This run uses the ASAP7 PDK with modified .lib files. The gates' delay, capacitance and power values were changed, so the results differ from those of the original ASAP7. The other PDK files (.lef, .gds, wire RC) are unchanged.

$ cat config.mk
export PLATFORM = asap7
export DESIGN_NAME = imem_loader
export DESIGN_NICKNAME = d
export VERILOG_FILES = /design/src/rtl/imem_pkg.sv /design/src/rtl/imem_loader.sv
export SDC_FILE = /design/constraint.sdc
export NUM_CORES = 1
export LEC_CHECK = 0
export BUFFER_PORTS_ARGS = -buffer_cell BUFx4_ASAP7_75t_R
export CAP_MARGIN = 10
export CORE_ASPECT_RATIO = 0.8
export CORE_MARGIN = 1
export CORE_UTILIZATION = 35
export CORNER = TC
export CTS_BUF_LIST = BUFx16f_ASAP7_75t_R
export CTS_CLUSTER_DIAMETER = 30
export DETAILED_ROUTE_END_ITERATION = 16
export PLACE_DENSITY = 0.54
export SKIP_LAST_GASP = 1
export SLEW_MARGIN = 20
export SYNTH_ARGS = -nofsm -noshare
export SYNTH_HDL_FRONTEND = slang
export SYNTH_SLANG_ARGS = --single-unit
export TC_NLDM_LIB_FILES = /design/modified/asap7sc7p5t_AO_RVT_TT_nldm_211120.lib /design/modified/asap7sc7p5t_INVBUF_RVT_TT_nldm_220122.lib /design/modified/asap7sc7p5t_OA_RVT_TT_nldm_211120.lib /design/modified/asap7sc7p5t_SIMPLE_RVT_TT_nldm_211120.lib /design/modified/asap7sc7p5t_SEQ_RVT_TT_nldm_220123.lib
$ cat constraint.sdc
# times in ps, capacitances in fF
create_clock -name clk -period 387 [get_ports clk]
set_input_delay 0 -clock clk [delete_from_list [all_inputs] [get_ports clk]]
set_output_delay 0 -clock clk [all_outputs]
set_load 1 [all_outputs]
$ cat src/rtl/imem_pkg.sv
// Shared constants and FSM state encoding for the instruction-memory loader.
package imem_pkg;

  localparam int unsigned ADDR_W = 8;
  localparam int unsigned DATA_W = 16;
  localparam int unsigned SIZE   = 256;
  localparam int unsigned BYTE_W = 8;

  typedef enum logic [2:0] {
    IDLE  = 3'd0,
    COUNT = 3'd1,
    HI    = 3'd2,
    LO    = 3'd3,
    WR    = 3'd4,
    CHK   = 3'd5,
    DONE  = 3'd6
  } state_t;

  // States in which the byte stream may be consumed.
  function automatic logic takes_byte(input state_t s);
    return (s == COUNT) || (s == HI) || (s == LO) || (s == CHK);
  endfunction

endpackage

$ cat src/rtl/imem_loader.sv
// Byte-serial program image loader: frames [N][hi lo]*(N+1)[CHK] into 16-bit
// instruction memory writes, holding the CPU in reset while loading.
module imem_loader
  import imem_pkg::*;
(
  input  logic              clk,
  input  logic              reset_n,
  input  logic              start,
  input  logic              in_valid,
  input  logic [BYTE_W-1:0] in_byte,
  output logic              in_ready,
  output logic              mem_we,
  output logic [ADDR_W-1:0] mem_addr,
  output logic [DATA_W-1:0] mem_wdata,
  output logic              cpu_hold,
  output logic              busy,
  output logic              done,
  output logic              err
);

  state_t              state_q, state_d;
  logic [BYTE_W-1:0]   hi_q, hi_d;
  logic [ADDR_W-1:0]   rem_q, rem_d;
  logic [ADDR_W-1:0]   addr_q, addr_d;
  logic [BYTE_W-1:0]   xor_q, xor_d;

  logic                in_ready_d;
  logic                mem_we_d;
  logic [ADDR_W-1:0]   mem_addr_d;
  logic [DATA_W-1:0]   mem_wdata_d;
  logic                cpu_hold_d;
  logic                busy_d;
  logic                done_d;
  logic                err_d;

  logic                accept_c;

  // in_ready is registered from the state it describes, so it is exact here.
  assign accept_c = in_valid & in_ready;

  // Next-state and next-output logic.
  always_comb begin
    state_d     = state_q;
    hi_d        = hi_q;
    rem_d       = rem_q;
    addr_d      = addr_q;
    xor_d       = xor_q;
    mem_we_d    = 1'b0;
    mem_addr_d  = mem_addr;
    mem_wdata_d = mem_wdata;
    cpu_hold_d  = cpu_hold;
    done_d      = 1'b0;
    err_d       = err;

    unique case (state_q)
      IDLE: begin
        if (start) begin
          state_d    = COUNT;
          err_d      = 1'b0;
          addr_d     = '0;
          xor_d      = '0;
          mem_addr_d = '0;
          cpu_hold_d = 1'b1;
        end
      end
      COUNT: begin
        if (accept_c) begin
          rem_d   = ADDR_W'(in_byte);
          state_d = HI;
        end
      end
      HI: begin
        if (accept_c) begin
          hi_d    = in_byte;
          xor_d   = xor_q ^ in_byte;
          state_d = LO;
        end
      end
      LO: begin
        if (accept_c) begin
          xor_d       = xor_q ^ in_byte;
          mem_we_d    = 1'b1;
          mem_addr_d  = addr_q;
          mem_wdata_d = {hi_q, in_byte};
          state_d     = WR;
        end
      end
      WR: begin
        // Remaining counts down, so the address never wraps inside a frame.
        if (rem_q != '0) begin
          rem_d   = rem_q - ADDR_W'(1);
          addr_d  = addr_q + ADDR_W'(1);
          state_d = HI;
        end else begin
          state_d = CHK;
        end
      end
      CHK: begin
        if (accept_c) begin
          err_d      = (in_byte != xor_q);
          done_d     = 1'b1;
          cpu_hold_d = 1'b0;
          state_d    = DONE;
        end
      end
      DONE: begin
        state_d = IDLE;
      end
      default: begin
        state_d = IDLE;
      end
    endcase

    in_ready_d = takes_byte(state_d);
    busy_d     = (state_d != IDLE);
  end

  // State and output registers; CPU stays held out of reset until a load completes.
  always_ff @(posedge clk or negedge reset_n) begin
    if (!reset_n) begin
      state_q   <= IDLE;
      hi_q      <= '0;
      rem_q     <= '0;
      addr_q    <= '0;
      xor_q     <= '0;
      in_ready  <= 1'b0;
      mem_we    <= 1'b0;
      mem_addr  <= '0;
      mem_wdata <= '0;
      cpu_hold  <= 1'b1;
      busy      <= 1'b0;
      done      <= 1'b0;
      err       <= 1'b0;
    end else begin
      state_q   <= state_d;
      hi_q      <= hi_d;
      rem_q     <= rem_d;
      addr_q    <= addr_d;
      xor_q     <= xor_d;
      in_ready  <= in_ready_d;
      mem_we    <= mem_we_d;
      mem_addr  <= mem_addr_d;
      mem_wdata <= mem_wdata_d;
      cpu_hold  <= cpu_hold_d;
      busy      <= busy_d;
      done      <= done_d;
      err       <= err_d;
    end
  end

endmodule
$ cat asap7_excerpts/config.mk
# Some lines of asap7/config.mk
# The design's config.mk overrides what is set with ?=.
export DONT_USE_CELLS          = *x1p*_ASAP7* *xp*_ASAP7*
export DONT_USE_CELLS          += SDF* ICG*
export IO_PLACER_H             ?= M4
export IO_PLACER_V             ?= M5
export PLACE_DENSITY ?= 0.60
export MIN_ROUTING_LAYER       ?= M2
export MIN_CLK_ROUTING_LAYER   ?= M4
export MAX_ROUTING_LAYER       ?= M7
$ cat asap7_excerpts/tech.lef
# Some lines of asap7/lef/asap7_tech_1x_201209.lef
LAYER M2
  TYPE ROUTING ;
  DIRECTION HORIZONTAL ;
  WIDTH 0.018 ;
  PITCH 0.045 0.036 ;
END M2
LAYER M3
  TYPE ROUTING ;
  DIRECTION VERTICAL ;
  PITCH 0.036 ;
  WIDTH 0.018 ;
END M3
LAYER M4
  TYPE ROUTING ;
  DIRECTION HORIZONTAL ;
  PITCH 0.048 ;
  WIDTH 0.024 ;
END M4
LAYER M5
  TYPE ROUTING ;
  DIRECTION VERTICAL ;
  PITCH 0.048 ;
  WIDTH 0.024 ;
END M5
LAYER M6
  TYPE ROUTING ;
  DIRECTION HORIZONTAL ;
  PITCH 0.064 ;
  WIDTH 0.032 ;
END M6
LAYER M7
  TYPE ROUTING ;
  DIRECTION VERTICAL ;
  PITCH 0.064 ;
  WIDTH 0.032 ;
  TYPE ROUTING ;
  DIRECTION VERTICAL ;
END M7
# Some lines of asap7/lef/asap7sc7p5t_28_R_1x_220121a.lef
SITE asap7sc7p5t
  CLASS CORE ;
  SIZE 0.054 BY 0.270 ;
END asap7sc7p5t
$ cat asap7_excerpts/setRC.tcl
# Some lines of asap7/setRC.tcl
# kohm/um and fF/um, for estimates until the routed wires are extracted.
set_layer_rc -layer M2 -resistance 4.62311E-02 -capacitance 1.84542E-01
set_layer_rc -layer M3 -resistance 3.63251E-02 -capacitance 1.53955E-01
set_layer_rc -layer M4 -resistance 2.03083E-02 -capacitance 1.89434E-01
set_layer_rc -layer M5 -resistance 1.93005E-02 -capacitance 1.71593E-01
set_layer_rc -layer M6 -resistance 1.18619E-02 -capacitance 1.76146E-01
set_layer_rc -layer M7 -resistance 1.25311E-02 -capacitance 1.47030E-01
set_wire_rc -signal -resistance 3.23151E-02 -capacitance 1.73323E-01
set_wire_rc -clock -resistance 5.13971E-02 -capacitance 1.44549E-01
$ cat asap7_excerpts/modified/cells.lib
/* Modified .lib (not the original ASAP7 values) */
/* Excerpt of the modified library that the flow read. It holds, for a selection of cell families,
   the type with the most total area after synthesis (run 1). It also covers part of the worst setup
   path after synthesis (run 1). Delay tables are given for some arcs of that path, cut to the rows
   and columns near its slews and loads. Of an arc's conditions, only those that set its delay on
   the path are kept. Further tables are examples, with their first few index points only. All files
   have the units and conditions of the first. Everything else is left out. */
/* /design/modified/asap7sc7p5t_AO_RVT_TT_nldm_211120.lib (modified) */
library (asap7sc7p5t_AO_RVT_TT_nldm_211120) {
  delay_model : table_lookup;
  capacitive_load_unit (1,ff);
  leakage_power_unit : "1pW";
  time_unit : "1ps";
  voltage_unit : "1V";
  nom_voltage : 0.7;
  lu_table_template (delay_template_7x7_x1) {
    variable_1 : input_net_transition;
    variable_2 : total_output_net_capacitance;
  }
  cell (AO21x1_ASAP7_75t_R) {
    area : 0.08748;
    leakage_power () {
      value : 150.453;
    }
    pin (Y) {
      direction : output;
      function : "(A1 * A2) + (B)";
    }
    pin (A1) {
      direction : input;
      capacitance : 0.617188;
    }
    pin (A2) {
      direction : input;
      capacitance : 0.632722;
    }
    pin (B) {
      direction : input;
      capacitance : 0.633518;
    }
  }
  cell (AOI22x1_ASAP7_75t_R) {
    area : 0.1458;
    pin (Y) {
      direction : output;
      function : "(!A1 * !B1) + (!A1 * !B2) + (!A2 * !B1) + (!A2 * !B2)";
      timing () {
        related_pin : "A2";
        timing_sense : negative_unate;
        timing_type : combinational;
        when : "(A1 * !B1 * B2)";
        cell_rise (delay_template_7x7_x1) {
          index_1 ("10, 20, 40, 80");
          index_2 ("0.72, 1.44, 2.88");
          values ( \
            "11.4312, 14.0642, 19.1402", \
            "14.1972, 16.8196, 21.9483", \
            "18.309, 21.8103, 27.8046", \
            "23.7896, 28.491, 36.4827" \
          );
        }
      }
    }
    pin (A1) {
      direction : input;
      capacitance : 1.18909;
    }
    pin (A2) {
      direction : input;
      capacitance : 1.33807;
    }
    pin (B1) {
      direction : input;
      capacitance : 1.08498;
    }
    pin (B2) {
      direction : input;
      capacitance : 1.2447;
    }
  }
}
/* /design/modified/asap7sc7p5t_INVBUF_RVT_TT_nldm_220122.lib (modified) */
library (asap7sc7p5t_INVBUF_RVT_TT_nldm_211120) {
  lu_table_template (delay_template_7x7_x1) {
    variable_1 : input_net_transition;
    variable_2 : total_output_net_capacitance;
  }
  cell (BUFx2_ASAP7_75t_R) {
    area : 0.0729;
    leakage_power () {
      value : 257.845;
    }
    pin (Y) {
      direction : output;
      function : "A";
      timing () {
        related_pin : "A";
        timing_sense : positive_unate;
        timing_type : combinational;
        cell_rise (delay_template_7x7_x1) {
          index_1 ("5, 10");
          index_2 ("1.44, 2.88");
          values ( \
            "13.8827, 16.6007", \
            "15.3399, 18.0009" \
          );
        }
      }
    }
    pin (A) {
      direction : input;
      capacitance : 0.657163;
    }
  }
  cell (INVx1_ASAP7_75t_R) {
    area : 0.04374;
    leakage_power () {
      value : 76.2266;
    }
    pin (Y) {
      direction : output;
      function : "!A";
      timing () {
        related_pin : "A";
        timing_sense : negative_unate;
        timing_type : combinational;
        cell_rise (delay_template_7x7_x1) {
          index_1 ("5, 10");
          index_2 ("0.72, 1.44, 2.88");
          values ( \
            "9.73908, 13.8762, 21.9615", \
            "12.2661, 16.3784, 24.4112" \
          );
        }
      }
    }
    pin (A) {
      direction : input;
      capacitance : 0.843102;
    }
  }
}
/* /design/modified/asap7sc7p5t_OA_RVT_TT_nldm_211120.lib (modified) */
library (asap7sc7p5t_OA_RVT_TT_nldm_211120) {
  lu_table_template (delay_template_7x7_x1) {
    variable_1 : input_net_transition;
    variable_2 : total_output_net_capacitance;
  }
  power_lut_template (power_template_7x7_x1) {
    variable_1 : input_transition_time;
    variable_2 : total_output_net_capacitance;
  }
  cell (OA21x2_ASAP7_75t_R) {
    area : 0.10206;
    leakage_power () {
      value : 304.076;
    }
    pin (Y) {
      direction : output;
      function : "(A1 * B) + (A2 * B)";
      timing () {
        related_pin : "A1";
        timing_sense : positive_unate;
        timing_type : combinational;
        cell_rise (delay_template_7x7_x1) {
          index_1 ("5, 10, 20");
          index_2 ("1.44, 2.88, 5.76");
          values ( \
            "28.6075, 33.6093, 42.2907", \
            "30.6702, 35.6686, 44.3393", \
            "35.1598, 40.0823, 48.7682" \
          );
        }
      }
      internal_power () {
        related_pin : "B";
        when : "(!A1 * A2)";
        rise_power (power_template_7x7_x1) {
          index_1 ("5, 10, 20");
          index_2 ("1.44, 2.88");
          values ( \
            "0.145887, 0.152937", \
            "0.142777, 0.149614", \
            "0.139262, 0.142428" \
          );
        }
      }
    }
    pin (A1) {
      direction : input;
      capacitance : 0.64898;
    }
    pin (A2) {
      direction : input;
      capacitance : 0.684322;
    }
    pin (B) {
      direction : input;
      capacitance : 0.670005;
    }
  }
}
/* /design/modified/asap7sc7p5t_SIMPLE_RVT_TT_nldm_211120.lib (modified) */
library (asap7sc7p5t_SIMPLE_RVT_TT_nldm_211120) {
  lu_table_template (delay_template_7x7_x1) {
    variable_1 : input_net_transition;
    variable_2 : total_output_net_capacitance;
  }
  power_lut_template (power_template_7x7_x1) {
    variable_1 : input_transition_time;
    variable_2 : total_output_net_capacitance;
  }
  cell (AND2x2_ASAP7_75t_R) {
    area : 0.08748;
    leakage_power () {
      value : 218.688;
    }
    pin (Y) {
      direction : output;
      function : "(A * B)";
      timing () {
        related_pin : "A";
        timing_sense : positive_unate;
        timing_type : combinational;
        cell_rise (delay_template_7x7_x1) {
          index_1 ("5, 10");
          index_2 ("1.44, 2.88");
          values ( \
            "23.3497, 27.6554", \
            "24.8052, 29.0979" \
          );
        }
      }
    }
    pin (A) {
      direction : input;
      capacitance : 0.526825;
    }
    pin (B) {
      direction : input;
      capacitance : 0.573691;
    }
  }
  cell (NAND2x1_ASAP7_75t_R) {
    area : 0.08748;
    leakage_power () {
      value : 114.957;
    }
    pin (Y) {
      direction : output;
      function : "(!A) + (!B)";
      timing () {
        related_pin : "A";
        timing_sense : negative_unate;
        timing_type : combinational;
        cell_rise (delay_template_7x7_x1) {
          index_1 ("5, 10");
          index_2 ("0.72, 1.44");
          values ( \
            "15.1506, 19.4783", \
            "17.655, 22.1248" \
          );
        }
      }
      internal_power () {
        related_pin : "B";
        rise_power (power_template_7x7_x1) {
          index_1 ("5, 10, 20");
          index_2 ("0.72, 1.44, 2.88");
          values ( \
            "0.126032, 0.131045, 0.135106", \
            "0.121074, 0.125002, 0.129545", \
            "0.116169, 0.119157, 0.123685" \
          );
        }
      }
    }
    pin (A) {
      direction : input;
      capacitance : 0.980281;
    }
    pin (B) {
      direction : input;
      capacitance : 0.980428;
    }
  }
  cell (NOR2x1_ASAP7_75t_R) {
    area : 0.08748;
    leakage_power () {
      value : 105.861;
    }
    pin (Y) {
      direction : output;
      function : "(!A * !B)";
      timing () {
        related_pin : "A";
        timing_sense : negative_unate;
        timing_type : combinational;
        cell_rise (delay_template_7x7_x1) {
          index_1 ("5, 10");
          index_2 ("0.72, 1.44");
          values ( \
            "13.4844, 17.5607", \
            "15.669, 19.7775" \
          );
        }
      }
    }
    pin (A) {
      direction : input;
      capacitance : 1.11151;
    }
    pin (B) {
      direction : input;
      capacitance : 1.12907;
    }
  }
  cell (OR3x1_ASAP7_75t_R) {
    area : 0.08748;
    pin (Y) {
      direction : output;
      function : "(A) + (B) + (C)";
      timing () {
        related_pin : "C";
        timing_sense : positive_unate;
        timing_type : combinational;
        cell_fall (delay_template_7x7_x1) {
          index_1 ("20, 40, 80, 160");
          index_2 ("0.72, 1.44, 2.88, 5.76");
          values ( \
            "44.5624, 49.6986, 58.1723, 72.8955", \
            "49.8361, 55.023, 63.5552, 78.237", \
            "57.3873, 62.7946, 71.6231, 86.56", \
            "68.5644, 74.3454, 83.6616, 99.1506" \
          );
        }
      }
    }
    pin (A) {
      direction : input;
      capacitance : 0.550103;
    }
    pin (B) {
      direction : input;
      capacitance : 0.514348;
    }
    pin (C) {
      direction : input;
      capacitance : 0.514614;
    }
  }
  cell (OR5x1_ASAP7_75t_R) {
    area : 0.11664;
    leakage_power () {
      value : 72.981;
    }
    pin (Y) {
      direction : output;
      function : "(A) + (B) + (C) + (D) + (E)";
      timing () {
        related_pin : "E";
        timing_sense : positive_unate;
        timing_type : combinational;
        cell_fall (delay_template_7x7_x1) {
          index_1 ("20, 40, 80, 160");
          index_2 ("2.88, 5.76");
          values ( \
            "86.1157, 103.075", \
            "90.7404, 107.697", \
            "97.9371, 115.05", \
            "107.456, 124.966" \
          );
        }
      }
    }
    pin (A) {
      direction : input;
      capacitance : 0.480495;
    }
    pin (B) {
      direction : input;
      capacitance : 0.43679;
    }
    pin (C) {
      direction : input;
      capacitance : 0.435246;
    }
    pin (D) {
      direction : input;
      capacitance : 0.435831;
    }
    pin (E) {
      direction : input;
      capacitance : 0.470528;
    }
  }
  cell (TIEHIx1_ASAP7_75t_R) {
    area : 0.04374;
    leakage_power () {
      value : 1.34155;
    }
    pin (H) {
      direction : output;
      function : "1";
    }
  }
  cell (XOR2x2_ASAP7_75t_R) {
    area : 0.16038;
    leakage_power () {
      value : 251.26;
    }
    pin (Y) {
      direction : output;
      function : "(A * !B) + (!A * B)";
      timing () {
        related_pin : "A";
        timing_sense : positive_unate;
        timing_type : combinational;
        when : "!B";
        cell_rise (delay_template_7x7_x1) {
          index_1 ("5, 10, 20");
          index_2 ("1.44, 2.88");
          values ( \
            "20.3816, 23.8383", \
            "21.449, 24.9032", \
            "23.428, 26.8662" \
          );
        }
      }
    }
    pin (A) {
      direction : input;
      capacitance : 1.2155;
    }
    pin (B) {
      direction : input;
      capacitance : 1.28308;
    }
  }
}
/* /design/modified/asap7sc7p5t_SEQ_RVT_TT_nldm_220123.lib (modified) */
library (asap7sc7p5t_SEQ_RVT_TT_nldm_220123) {
  lu_table_template (delay_template_7x7) {
    variable_1 : input_net_transition;
    variable_2 : total_output_net_capacitance;
  }
  power_lut_template (passive_power_template_7x1) {
    variable_1 : input_transition_time;
  }
  cell (DFFASRHQNx1_ASAP7_75t_R) {
    area : 0.37908;
    leakage_power () {
      value : 415.519;
    }
    pin (QN) {
      direction : output;
      function : "IQN";
      timing () {
        related_pin : "CLK";
        timing_sense : non_unate;
        timing_type : rising_edge;
        cell_fall (delay_template_7x7) {
          index_1 ("5, 10, 20");
          index_2 ("2.88, 5.76, 11.52");
          values ( \
            "86.0366, 103.226, 130.893", \
            "88.2501, 105.439, 133.112", \
            "92.5519, 109.744, 137.42" \
          );
        }
      }
    }
    pin (CLK) {
      direction : input;
      capacitance : 0.490673;
      internal_power () {
        when : "(!D * !RESETN * !SETN * !QN)";
        rise_power (passive_power_template_7x1) {
          index_1 ("5, 10");
          values ( \
            "0.165549, 0.163747" \
          );
        }
      }
    }
    pin (D) {
      direction : input;
      capacitance : 0.59538;
    }
    pin (RESETN) {
      direction : input;
      capacitance : 0.784177;
    }
    pin (SETN) {
      direction : input;
      capacitance : 1.14422;
    }
    ff (IQN,IQNN) {
      clear : "!SETN";
      clocked_on : "CLK";
      next_state : "!D";
      preset : "!RESETN";
    }
  }
}
The following results are with the modified .lib, not the original.
### Word level (Yosys, flattened, before mapping)

Cells that the tools add are included.

* bits in writable memories: 0
* flip-flop bits (word level): 65
* bits of input ports: 12
* bits in latches: 0
* memories kept: 0
* bits in read-only memories: 0

* divide/modulo/power cells: 0
* reductions and logical operators: 19
* multiplexer cells: 26
* bitwise logic cells: 2
* eq/ne operators: 16
* shift operators: 0
* multipliers: 0
* magnitude comparators: 0
* add/subtract/negate cells: 2

Operators with widths (number)
* 8-bit case mux with 2 select lines: 4
* 8-bit 2-to-1 mux: 6
* 3-bit 2-to-1 mux: 6
* 3-bit case mux with 6 select lines: 1
* 3-bit AND reduction: 5
* 3-bit by 2-bit equality test with 1-bit output, second input constant: 4
* 2-bit inequality test, second input constant: 5
* 2-bit nonzero test: 5
* 3-bit equality test, second input constant: 3
* 8-bit by 1-bit adder with 8-bit output, second input constant: 1
* 8-bit inequality test: 1
* 8-bit nonzero test: 1
* 8-bit by 1-bit subtractor with 8-bit output, second input constant: 1
* 8-bit XOR: 1
* 1-bit 2-to-1 mux: 7
* 3-bit by 1-bit equality test with 1-bit output, second input constant: 2
* 1-bit case mux with 2 select lines: 2
* 2-bit AND reduction: 2
* 3-bit logical NOT: 1
* 1-bit logical OR: 3
* 3-bit nonzero test: 1
* 2-bit by 1-bit inequality test with 1-bit output, second input constant: 1
* 2-bit OR reduction: 1
* 1-bit AND: 1

### Longest topological paths before layout

Gate-level depths: netlist (run 1).

* depth after elaboration: 7
* gate-level depth with buffers: 7

### Worst setup path after synthesis (run 1)

No wires, ideal clock.

* kind: reg2reg
* start: reg addr_q[0]
* end: reg addr_q[7]
* cell stages (with the launch flop): 5
* slack: 29.7 ps
* period minus slack after synthesis: 357.3 ps
* path buffers: 0
* required time: 351.4 ps
* data arrival time: 321.7 ps
* library setup time: 35.6 ps
* cell sequence: DFFASRHQNx1 -> OR5x1 -> OR3x1 -> OR3x1 -> AOI22x1

* longest elaborated chain between the ends: 3

Ends and longest elaborated chain
* start: declaration: RTL line imem_loader.sv:24 `logic [ADDR_W-1:0] addr_q, addr_d;`
* start signal: assignment: RTL line imem_loader.sv:138 `addr_q <= addr_d;`
* 8-bit by 1-bit adder with 8-bit output: RTL line imem_loader.sv:92 `addr_d = addr_q + ADDR_W'(1);`
* 8-bit 2-to-1 mux: RTL line imem_loader.sv:90 `if (rem_q != '0) begin`
* 8-bit case mux with 2 select lines: RTL line imem_loader.sv:55 `unique case (state_q)`

Every way passes these cells. The select of a mux whose other input is x is not followed.
A chain may end at the register's enable or synchronous reset.

### Worst setup path in the final report (run 1)

* start: reg state_q[0]
* end: reg mem_addr[1]

* longest elaborated chain between the ends: 3
* elaborated cells between the ends (all ways): 7
* those cells by class: 3 x eq/ne; 1 x mux; 3 x reduce/logical

Ends and longest elaborated chain
* start: declaration: RTL line imem_loader.sv:21 `state_t state_q, state_d;`
* start signal: assignment: RTL line imem_loader.sv:135 `state_q <= state_d;`
* 3-bit by 2-bit equality test with 1-bit output or 3-bit logical NOT (tied branches): RTL line imem_loader.sv:55
* 2-bit inequality test (no line) or 2-bit nonzero test (tied branches)
* 3-bit AND reduction (no line)
* end signal: assignment: RTL line imem_loader.sv:142 `mem_addr <= mem_addr_d;`
* end: declaration: RTL line imem_loader.sv:13 `output logic [ADDR_W-1:0] mem_addr,`

Several ways; a longest one is shown, not always the timed one.

### Cells and area after synthesis (run 1), for the excerpt's cell types

Cells by type
* DFFASRHQNx1: number 65, total area 24.640 um^2
* OA21x2: number 30, total area 3.062 um^2
* NAND2x1: number 31, total area 2.712 um^2
* INVx1: number 43, total area 1.881 um^2
* AO21x1: number 18, total area 1.575 um^2
* OR5x1: number 13, total area 1.516 um^2
* BUFx2: number 19, total area 1.385 um^2
* XOR2x2: number 7, total area 1.123 um^2
* AND2x2: number 12, total area 1.050 um^2
* OR3x1: number 10, total area 0.875 um^2
* AOI22x1: number 5, total area 0.729 um^2
* NOR2x1: number 7, total area 0.612 um^2
* TIEHIx1: number 1, total area 0.044 um^2
* types not in the excerpt (22): number 86, total area 10.396 um^2
* all cells: number 347, total area 51.599 um^2

### Cell delays on the worst setup path before layout (run 1)

No wires, ideal clock.

* kind: reg2reg
* clock arrival at the launching flip-flop: 0.0 ps

Arc by arc
* DFFASRHQNx1: arc CLK to QN, edges rise to fall, input slew 0.0 ps, load capacitance 5.13 fF, cell delay 97.3 ps
* OR5x1: arc E to Y, edges fall to fall, input slew 67.2 ps, load capacitance 3.71 fF, cell delay 100.5 ps
* OR3x1: arc C to Y, edges fall to fall, input slew 53.6 ps, load capacitance 1.58 fF, cell delay 58.5 ps
* OR3x1: arc C to Y, edges fall to fall, input slew 27.3 ps, load capacitance 1.34 fF, cell delay 50.9 ps
* AOI22x1: arc A2 to Y, edges fall to rise, input slew 23.3 ps, load capacitance 0.60 fF, cell delay 14.4 ps

* data arrival time: 321.7 ps
* required time: 351.4 ps
* slack: 29.7 ps

The following results are with the modified .lib, not the original.
==> reports/metrics.cfg, run 1 <==
[outcome]
status=finished, final reports clean

[cells_and_area]
area_growth_pct=28.4
nNetsFinal=489
nFillCells=723
n_antenna_cell=0
final_layout_size_suffix_gt1_share_pct=32.8

[timing]
setup_slack_ps=27.9
final.min_clock_period_ps=359
fmax_ghz=2.78
final.period_utilization_pct=92.8
rsz0062_at_grt=false
finalClockSkew_ps=2.95
hold_viol=0
hold_slack_ps=1.35
worst_pin_slew_ps=96.8
setup_viol=0
fin_tns_setup_ps=0
drv_slew=0
slew_headroom_pct=69.7

[synth]
netlist.area_leader.share_pct=47.8
ys_types=35
ys_seq_area_share_pct=47.8
synth_common_cells=DFFASRHQNx1, INVx1, NAND2x1
yosysTopAreaCell=DFFASRHQNx1
yosysWarningCount=1
syn_inst=347
syn-cell-area_sq_um=51.6
synth.area.top_cells=DFFASRHQNx1, OA21x2, NAND2x1
yosys_register_bits=65
synth_ff_type=DFFASRHQNx1
yosysMostFrequentCell=DFFASRHQNx1
synth-async-reset-ratio_pct=100
avgSynthCellArea_sq_um=0.149

[floorplanning]
core-area_sq_um=142
die_h_um=12.9
num_rows=39
die_area_sq_um=200
pin_count=42
start_util_pct=36.3
die_w_um=15.6

[clock_network]
path_clk_slew_ps=9
numCtsBuffers=9
cts_max_level=3
root_buffer=BUFx16f
insertion_delay_ps=39
cts_tree=built
clk_path_buf_depth=2
cts.sinks=65
cts_setup_buffers=0
cts-resized-gates=0
cts-hold-fix-buffers=7

[drt]
wire_per_inst_um=2.03
viasPerCell=6.73
num_vias=3770
drt_wl_total_um=1140
drt_pass1_iterations=4
drc=0
antenna_left=0
drt_iter0_drc=102

[setup_path]
cp-end-kind=register
worstPathRequired_ps=416
crit_arrival_ps=388
path_max_fanout=20
ff2ff_path_depth=5
startpoint=state_q[0]$_DFF_PN0_
r2r-end=mem_addr[1]$_DFFE_PN0P_
cp-start-kind=register
endpoint=mem_addr[1]$_DFFE_PN0P_
critPathKind=reg2reg
r2r_setup_slack_ps=28
r2r_start=state_q[0]$_DFF_PN0_

[global_route]
grt_overflow=0
gr-usage-m3_pct=12.4
grt_start_max_net_pins=65
top_usage_layer=M2
grt_pass1_wl_um=1770
grt_usage_pct=7.08
use_m2_pct=18.3
grt_pass1_vias=3345
grt.m4_usage_pct=2.17

[place]
port_buffers=41
pre_cts_ws_ps=24.3
gp_congestion=0.559
hpwl_um=789

[run]
cap_violations=0

[power]
power_density_nw_per_um2=14000
p_leak_uw=0.0788
vdd_drop_max_mv=3.44

[min_path]
hp-class=in2reg

-- placed cells by master, fill, tap and decap left out, types with 2 or more instances in the layout --
| cell type | netlist | layout |
|---|---|---|
| DFFASRHQNx1 | 65 | 65 |
| TIEHIx1 | 1 | 65 |
| INVx1 | 43 | 45 |
| BUFx4 | 0 | 41 |
| NAND2x1 | 31 | 31 |
| OA21x2 | 30 | 30 |
| BUFx3 | 2 | 26 |
| AO21x1 | 18 | 18 |
| OR5x1 | 13 | 13 |
| AND2x2 | 12 | 12 |
| BUFx16f | 0 | 12 |
| OR3x1 | 10 | 10 |
| OAI21x1 | 10 | 10 |
| OR4x1 | 9 | 9 |
| AOI21x1 | 9 | 9 |
| OAI22x1 | 8 | 8 |
| NOR2x1 | 7 | 7 |
| AND3x1 | 7 | 7 |
| AND4x1 | 7 | 7 |
| OR2x2 | 7 | 7 |
| XOR2x2 | 7 | 7 |
| BUFx2 | 19 | 7 |
| AO221x1 | 6 | 6 |
| INVx2 | 2 | 5 |
| AOI22x1 | 5 | 5 |
| AND5x1 | 3 | 3 |
| AOI211x1 | 3 | 3 |
| INVx3 | 1 | 2 |
| OA211x2 | 2 | 2 |
| OA222x2 | 2 | 2 |
| AO32x1 | 2 | 2 |
-- cell families after synthesis --
logic type	after synthesis	share of synthesized area [%]
compound gates	100	23.1
other cells	1	0.0848
xor+xnor	7	2.18
buf+inv	67	7.04
flops	65	47.8
simple gates	107	19.9
-- worst min-delay path by stage --
stage                from                    to  slack, ps  cells past startpoint
6_report       in_byte[0]  xor_q[0]$_DFFE_PN0P_          1                      3
5_1_grt        in_byte[0]   hi_q[0]$_DFFE_PN0P_        0.6                      2
4_1_cts        in_byte[0]  xor_q[0]$_DFFE_PN0P_        0.1                      3
3_5_place_dp      reset_n  xor_q[1]$_DFFE_PN0P_         19                      1
3_3_place_gp      reset_n  xor_q[1]$_DFFE_PN0P_         18                      1
2_1_floorplan     reset_n  cpu_hold$_DFFE_PN1P_        -34                      0
-- flip-flops by register name (all words and copies together) (netlist names), 3 cells and up --
signal,count
mem_wdata,16
rem_q,8
xor_q,8
addr_q,8
mem_addr,8
hi_q,8
state_q,3
-- area by class of cell --
type | instances | area [sq um] | share of cell area, %
tie | 65 | 2.84 | 4.29
clock buffer | 10 | 3.21 | 4.84
tap | 78 | 2.27 | 3.43
timing repair buffer | 76 | 7.61 | 11.5
clock inverter | 6 | 0.335 | 0.506
inverter | 46 | 2.07 | 3.12
multi-input combinational | 214 | 23.3 | 35.1
sequential | 65 | 24.6 | 37.2
-- through the flow --
| stage | area [sq um] | util, % | power, uW | instances |
|---|---|---|---|---|
| detailed placement | 61.6 | 43.3 | 679 | 535 |
| finish | 66.3 | 46.6 | 930 | 560 |
| floorplan | 54.4 | - | 562 | 411 |
| CTS | 65.6 | 46.2 | 933 | 558 |
| global placement | 61.6 | 43.3 | 676 | 535 |
| global route | 66.3 | 46.6 | 968 | 560 |
-- report_power, final --
group | internal (uW) | switching (uW)
clock network | 145 | 103
logic | 187 | 250
registers | 183 | 60.7
total | 516 | 414
-- critical path: stages (launching register included) --
cell and delay, ps:
DFFASRHQNx1 89, OR5x1 75, BUFx3 30, INVx3 48, OR2x2 81, OAI21x1 24
-- routing by layer --
layer	vias up	share of wire, %	wire length, um
M3	198	45	509
M4	33	8.1	92
M7	-	0	0
M1	1420	-	-
M5	0	2.6	30
M2	2119	44	502
M6	0	0	0
Note: power is estimated with default switching activity, not from simulation.
==> run 2: changes to the inputs <==
- CELL_PAD_IN_SITES_DETAIL_PLACEMENT: not set -> 2
- CELL_PAD_IN_SITES_GLOBAL_PLACEMENT: not set -> 2
- PLACE_DENSITY: 0.54 -> 0.72
The following results are with the modified .lib, not the original.
==> reports/metrics.cfg, run 2 (synthesis gave the netlist of run 1 again) <==
[timing]
fin_tns_setup_ps=0  ; unchanged
worst_pin_slew_ps=114  ; +17.0 ps
setup_slack_ps=21.2  ; -6.64 ps
slew_headroom_pct=64.4  ; -5.3 points
rsz0062_at_grt=false
hold_viol=0  ; unchanged
fmax_ghz=2.73  ; -1.8%
finalClockSkew_ps=2.91  ; -0.0369 ps
final.min_clock_period_ps=366  ; +6.64 ps
drv_slew=0  ; unchanged
final.period_utilization_pct=94.5  ; +1.7 points
setup_viol=0  ; unchanged

[drt]
viasPerCell=6.83  ; +1.5%
wire_per_inst_um=2.20  ; +8.7%
drt_wl_total_um=1250  ; +10%
drc=0  ; unchanged
num_vias=3873  ; +2.7%
antenna_left=0  ; unchanged
drt_iter0_drc=102  ; unchanged
drt_pass1_iterations=3  ; -1

[global_route]
grt_usage_pct=8.03  ; +0.95 points
grt_pass1_vias=3863  ; +15%
use_m2_pct=18.6  ; +0.35 points
top_usage_layer=M2
gr-usage-m3_pct=16.1  ; +3.7 points
grt_pass1_wl_um=2020  ; +14%
grt_start_max_net_pins=65  ; unchanged
grt_overflow=0  ; unchanged
grt.m4_usage_pct=2.72  ; +0.55 points

[setup_path]
crit_arrival_ps=395  ; +6 ps
crit_slowest_cell=DFFASRHQNx1
critPathKind=reg2reg
cp-end-kind=register
cp-start-kind=register
worst-path-buf-inv=3  ; +1
ff2ff_path_depth=6  ; +1
max_stage_delay_ps=83  ; -6 ps
crit_family=simple AND/OR/NAND/NOR gates
r2r_setup_slack_ps=21  ; -7 ps
r2r_start=state_q[2]$_DFF_PN0_
path_max_fanout=21  ; +5.0%
worstPathRequired_ps=416  ; about the same
r2r-end=mem_addr[0]$_DFFE_PN0P_
worstPathCellList=INVx2 > OR5x1 > BUFx3 > INVx3 > OR2x2 > OAI21x1

[run]
cap_violations=0  ; unchanged

[cells_and_area]
final_cell_mix=DFFASRHQNx1, TIEHIx1, INVx1
largest_register_ffs=16  ; unchanged
nNetsFinal=496  ; +1.4%
top_register=mem_wdata
final_layout_size_suffix_gt1_share_pct=33.9  ; +1.2 points
n_antenna_cell=0  ; unchanged
finalNonFillerCells=567  ; +1.3%
area_growth_pct=29.9

[clock_network]
insertion_delay_ps=40  ; about the same
numCtsBuffers=9  ; unchanged
cts.sinks=65  ; unchanged
root_buffer=BUFx16f
cts_setup_buffers=0  ; unchanged
clk_path_buf_depth=2  ; unchanged
cts_tree=built
cts_max_level=3  ; unchanged
path_clk_slew_ps=9  ; about the same

[place]
pre_cts_ws_ps=20.0  ; -4.31 ps
dp.cells=536  ; +0.19%
hpwl_um=891  ; +13%
gp_congestion=0.556  ; -0.64%
port_buffers=41  ; unchanged

[floorplanning]
num_rows=39  ; unchanged
die_w_um=15.6  ; unchanged
core-area_sq_um=142  ; unchanged
pin_count=42  ; unchanged
die_h_um=12.9  ; unchanged
start_util_pct=36.3  ; unchanged
die_area_sq_um=200  ; unchanged

[outcome]
status=finished, final reports clean

[power]
p_leak_uw=0.0807  ; +2.5%
vdd_drop_max_mv=4.15  ; +21%
power_density_nw_per_um2=14200  ; +1.4%

[min_path]
holdCritStartpoint=in_byte[2]
whs_path_depth=3  ; unchanged
hold_path_end=xor_q[2]$_DFFE_PN0P_
hp-class=in2reg

==> run 2: per-stage QoR <==
stage	total power, uW	area [sq um]	hold slack [ps]	util (%)
2_1_floorplan	562	54.4	-34.1	-
3_3_place_gp	676	61.7	16.3	43.4
3_5_place_dp	686	61.7	17.3	43.4
4_1_cts	958	66.4	0.0815	46.7
5_1_grt	995	67.0	0.659	47.1
6_report	954	67.0	1.66	47.1
==> run 2: repair_timing <==
item,in CTS,in global routing
hold buffers,12,1
hold endpoints to repair,69,1
gates resized for setup,0,0
==> run 2: cell type report <==
| class | instances | area, sq um |
|---|---|---|
| clock buffer | 11 | 3.53 |
| clock inverter | 5 | 0.306 |
| fill | 884 | 75.1 |
| inverter | 46 | 2.07 |
| multi-input combinational | 214 | 23.3 |
| sequential | 65 | 24.6 |
| tap | 78 | 2.27 |
| tie | 65 | 2.84 |
| timing repair buffer | 83 | 8.08 |
==> run 2: worst register-to-register path, stage delays in order, from the launching register on <==
cell	delay (ps)
DFFASRHQNx1	83
INVx2	19
OR5x1	63
BUFx3	30
INVx3	52
OR2x2	81
OAI21x1	26
==> run 2: metal layers <==
metal  part of all wire, %  vias to the layer above  routed length, um
M1                       -                     1434                  -
M2                      43                     2279                532
M3                      50                      134                620
M4                     5.8                       26                 72
M5                     1.9                        0                 24
M6                       0                        0                  0
M7                       0                        -                  0
==> run 2: power breakdown <==
part	switching [uW]	leakage, uW	internal (uW)	total, uW
Clock	107	0.0111	159	267
Sequential	64.0	0.0157	183	247
Combinational	254	0.0540	187	441
Total	425	0.0807	529	954
==> run 2: how the worst max path moves through the flow <==
| stage | from | end | slack [ps] | depth (start not counted) |
|---|---|---|---|---|
| after global placement | state_q[2]$_DFF_PN0_ | mem_addr[7]$_DFFE_PN0P_ | 30 | 6 |
| after detailed placement | state_q[2]$_DFF_PN0_ | mem_addr[0]$_DFFE_PN0P_ | 20 | 6 |
| after CTS | state_q[2]$_DFF_PN0_ | mem_addr[0]$_DFFE_PN0P_ | 17 | 6 |
| after floorplan | addr_q[0]$_DFFE_PN0P_ | addr_q[7]$_DFFE_PN0P_ | 30 | 4 |
| final | state_q[2]$_DFF_PN0_ | mem_addr[0]$_DFFE_PN0P_ | 21 | 6 |
| after global routing | state_q[2]$_DFF_PN0_ | mem_addr[0]$_DFFE_PN0P_ | 5 | 6 |
==> run 3: changes to the inputs <==
- HOLD_SLACK_MARGIN: not set -> 12.0
The following results are with the modified .lib, not the original.
==> reports/metrics.cfg, run 3 (synthesis gave the netlist of run 1 again) <==
[timing]
hold_viol=0  ; unchanged
rsz0062_at_grt=false
fin_tns_setup_ps=0  ; unchanged
fmax_ghz=2.73  ; about the same
setup_viol=0  ; unchanged
worst_pin_slew_ps=111  ; -2.68 ps
drv_slew=0  ; unchanged
slew_headroom_pct=65.3  ; +0.84 points
finalClockSkew_ps=3.13  ; +0.219 ps
final.period_utilization_pct=94.5  ; about the same
final.min_clock_period_ps=366  ; +0.0758 ps
setup_slack_ps=21.1  ; -0.0758 ps

[setup_path]
r2r_setup_slack_ps=21  ; about the same
ff2ff_path_depth=6  ; unchanged
worstPathCellList=INVx2 > OR5x1 > BUFx3 > INVx3 > OR2x2 > OAI21x1
crit_arrival_ps=395  ; about the same
max_stage_delay_ps=83  ; about the same
cp-start-kind=register
r2r_start=state_q[2]$_DFF_PN0_
r2r-end=mem_addr[0]$_DFFE_PN0P_
critPathKind=reg2reg
path_max_fanout=21  ; unchanged
worstPathRequired_ps=416  ; about the same
cp-end-kind=register
crit_slowest_cell=DFFASRHQNx1

[cells_and_area]
top_register=mem_wdata
nNetsFinal=499  ; +0.60%
nFillCells=886  ; +0.23%
final-seq-area_sq_um=24.6  ; unchanged
largest_register_ffs=16  ; unchanged
multi_input_area_sq_um=23.3  ; unchanged
final_cell_mix=DFFASRHQNx1, TIEHIx1, INVx1
final_layout_size_suffix_gt1_share_pct=34.3  ; +0.40 points
area_growth_pct=30.2
n_antenna_cell=0  ; unchanged

[power]
vdd_drop_max_mv=4.16  ; +0.27%
p_clk_share_pct=27.9  ; about the same
p_leak_uw=0.0809  ; +0.24%
power_density_nw_per_um2=14200  ; -0.22%
combPwrFrac_pct=46.2  ; about the same
cellInternalPower_uw=529  ; about the same
seqPwrFrac_pct=25.8  ; about the same
netSwitchingFraction_pct=44.5  ; about the same
p_sw_uw=425  ; about the same

[floorplanning]
pin_count=42  ; unchanged
core-area_sq_um=142  ; unchanged
die_area_sq_um=200  ; unchanged
die_h_um=12.9  ; unchanged
start_util_pct=36.3  ; unchanged
die_w_um=15.6  ; unchanged
num_rows=39  ; unchanged

[clock_network]
cts_max_level=3  ; unchanged
cts.sinks=65  ; unchanged
cts_setup_buffers=0  ; unchanged
root_buffer=BUFx16f
clk_path_buf_depth=2  ; unchanged
path_clk_slew_ps=11  ; +2 ps
numCtsBuffers=9  ; unchanged
insertion_delay_ps=40  ; about the same
cts-resized-gates=0  ; unchanged
cts_tree=built

[drt]
drc=0  ; unchanged
antenna_left=0  ; unchanged
drt_wl_total_um=1260  ; +0.48%
drt_pass1_iterations=4  ; +1
num_vias=3884  ; +0.28%
wire_per_inst_um=2.20  ; about the same
viasPerCell=6.81  ; -0.24%
drt_iter0_drc=92  ; -9.8%

[place]
port_buffers=41  ; unchanged
pre_cts_ws_ps=20.0  ; unchanged
gp_congestion=0.556  ; unchanged
hpwl_um=891  ; unchanged

[global_route]
grt_pass1_vias=3886  ; +0.60%
grt_start_max_net_pins=65  ; unchanged
grt_pass1_wl_um=2030  ; +0.74%
grt_overflow=0  ; unchanged
grt_usage_pct=8.09  ; +0.059 points

[min_path]
holdCritStartpoint=in_byte[5]
hold_path_end=hi_q[5]$_DFFE_PN0P_
hp-class=in2reg
whs_path_depth=3  ; unchanged

[run]
cap_violations=0  ; unchanged

[outcome]
status=finished, final reports clean

## run 3: timing repair
| action | CTS | global route |
|---|---|---|
| endpoints found under the setup margin | 0 | 0 |
| hold buffers | 16 | 0 |
| endpoints found under the hold margin | 94 | 0 |
## run 3: how the worst max path moves through the flow
stage	from	to	slack (ps)	cells past startpoint
finish	state_q[2]$_DFF_PN0_	mem_addr[0]$_DFFE_PN0P_	21	6
global route	state_q[2]$_DFF_PN0_	mem_addr[0]$_DFFE_PN0P_	5	6
CTS	state_q[2]$_DFF_PN0_	mem_addr[0]$_DFFE_PN0P_	17	6
detailed placement	state_q[2]$_DFF_PN0_	mem_addr[0]$_DFFE_PN0P_	20	6
global placement	state_q[2]$_DFF_PN0_	mem_addr[7]$_DFFE_PN0P_	30	6
floorplan	addr_q[0]$_DFFE_PN0P_	addr_q[7]$_DFFE_PN0P_	30	4
## run 3: area by class of cell
type | instances | area share [%]
clock buffer | 11 | 5.25
clock inverter | 5 | 0.456
inverter | 46 | 3.08
multi-input combinational | 214 | 34.7
sequential | 65 | 36.7
tap | 78 | 3.39
tie | 65 | 4.23
timing repair buffer | 86 | 12.3
## run 3: worst max-delay path, delay by kind of cell, from the launching register on
| kind | cells | cell delay, ps |
|---|---|---|
| AO/OA/AOI/OAI | 1 | 24 |
| buffers and inverters | 3 | 99 |
| flip-flops | 1 | 83 |
| AND/OR/NAND/NOR | 2 | 143 |
## run 3: stage by stage
step                      instances  cell area (sq um)  total power, uW  hold slack [ps]  util (%)
after floorplan                 411               54.4              562            -34.1         -
after global routing            570               67.2              995             12.2      47.3
after detailed placement        536               61.7              686             17.3      43.4
final                           570               67.2              954             13.0      47.3
after CTS                       568               66.7              958             12.3      46.9
after global placement          536               61.7              676             16.3      43.4
## run 3: per-layer routing
layer	wire, um	global-route usage (%)
M7	0	0
M6	0	0
M5	26	1.83
M4	71	2.64
M3	626	16.2
M2	530	18.8
## run 3: power by group through the flow
stage	clock network (uW)	logic, uW	registers, uW
2_1_floorplan	0	302	260
3_3_place_gp	0	430	246
3_5_place_dp	0	437	249
4_1_cts	269	442	248
5_1_grt	277	466	252
6_report	267	441	247
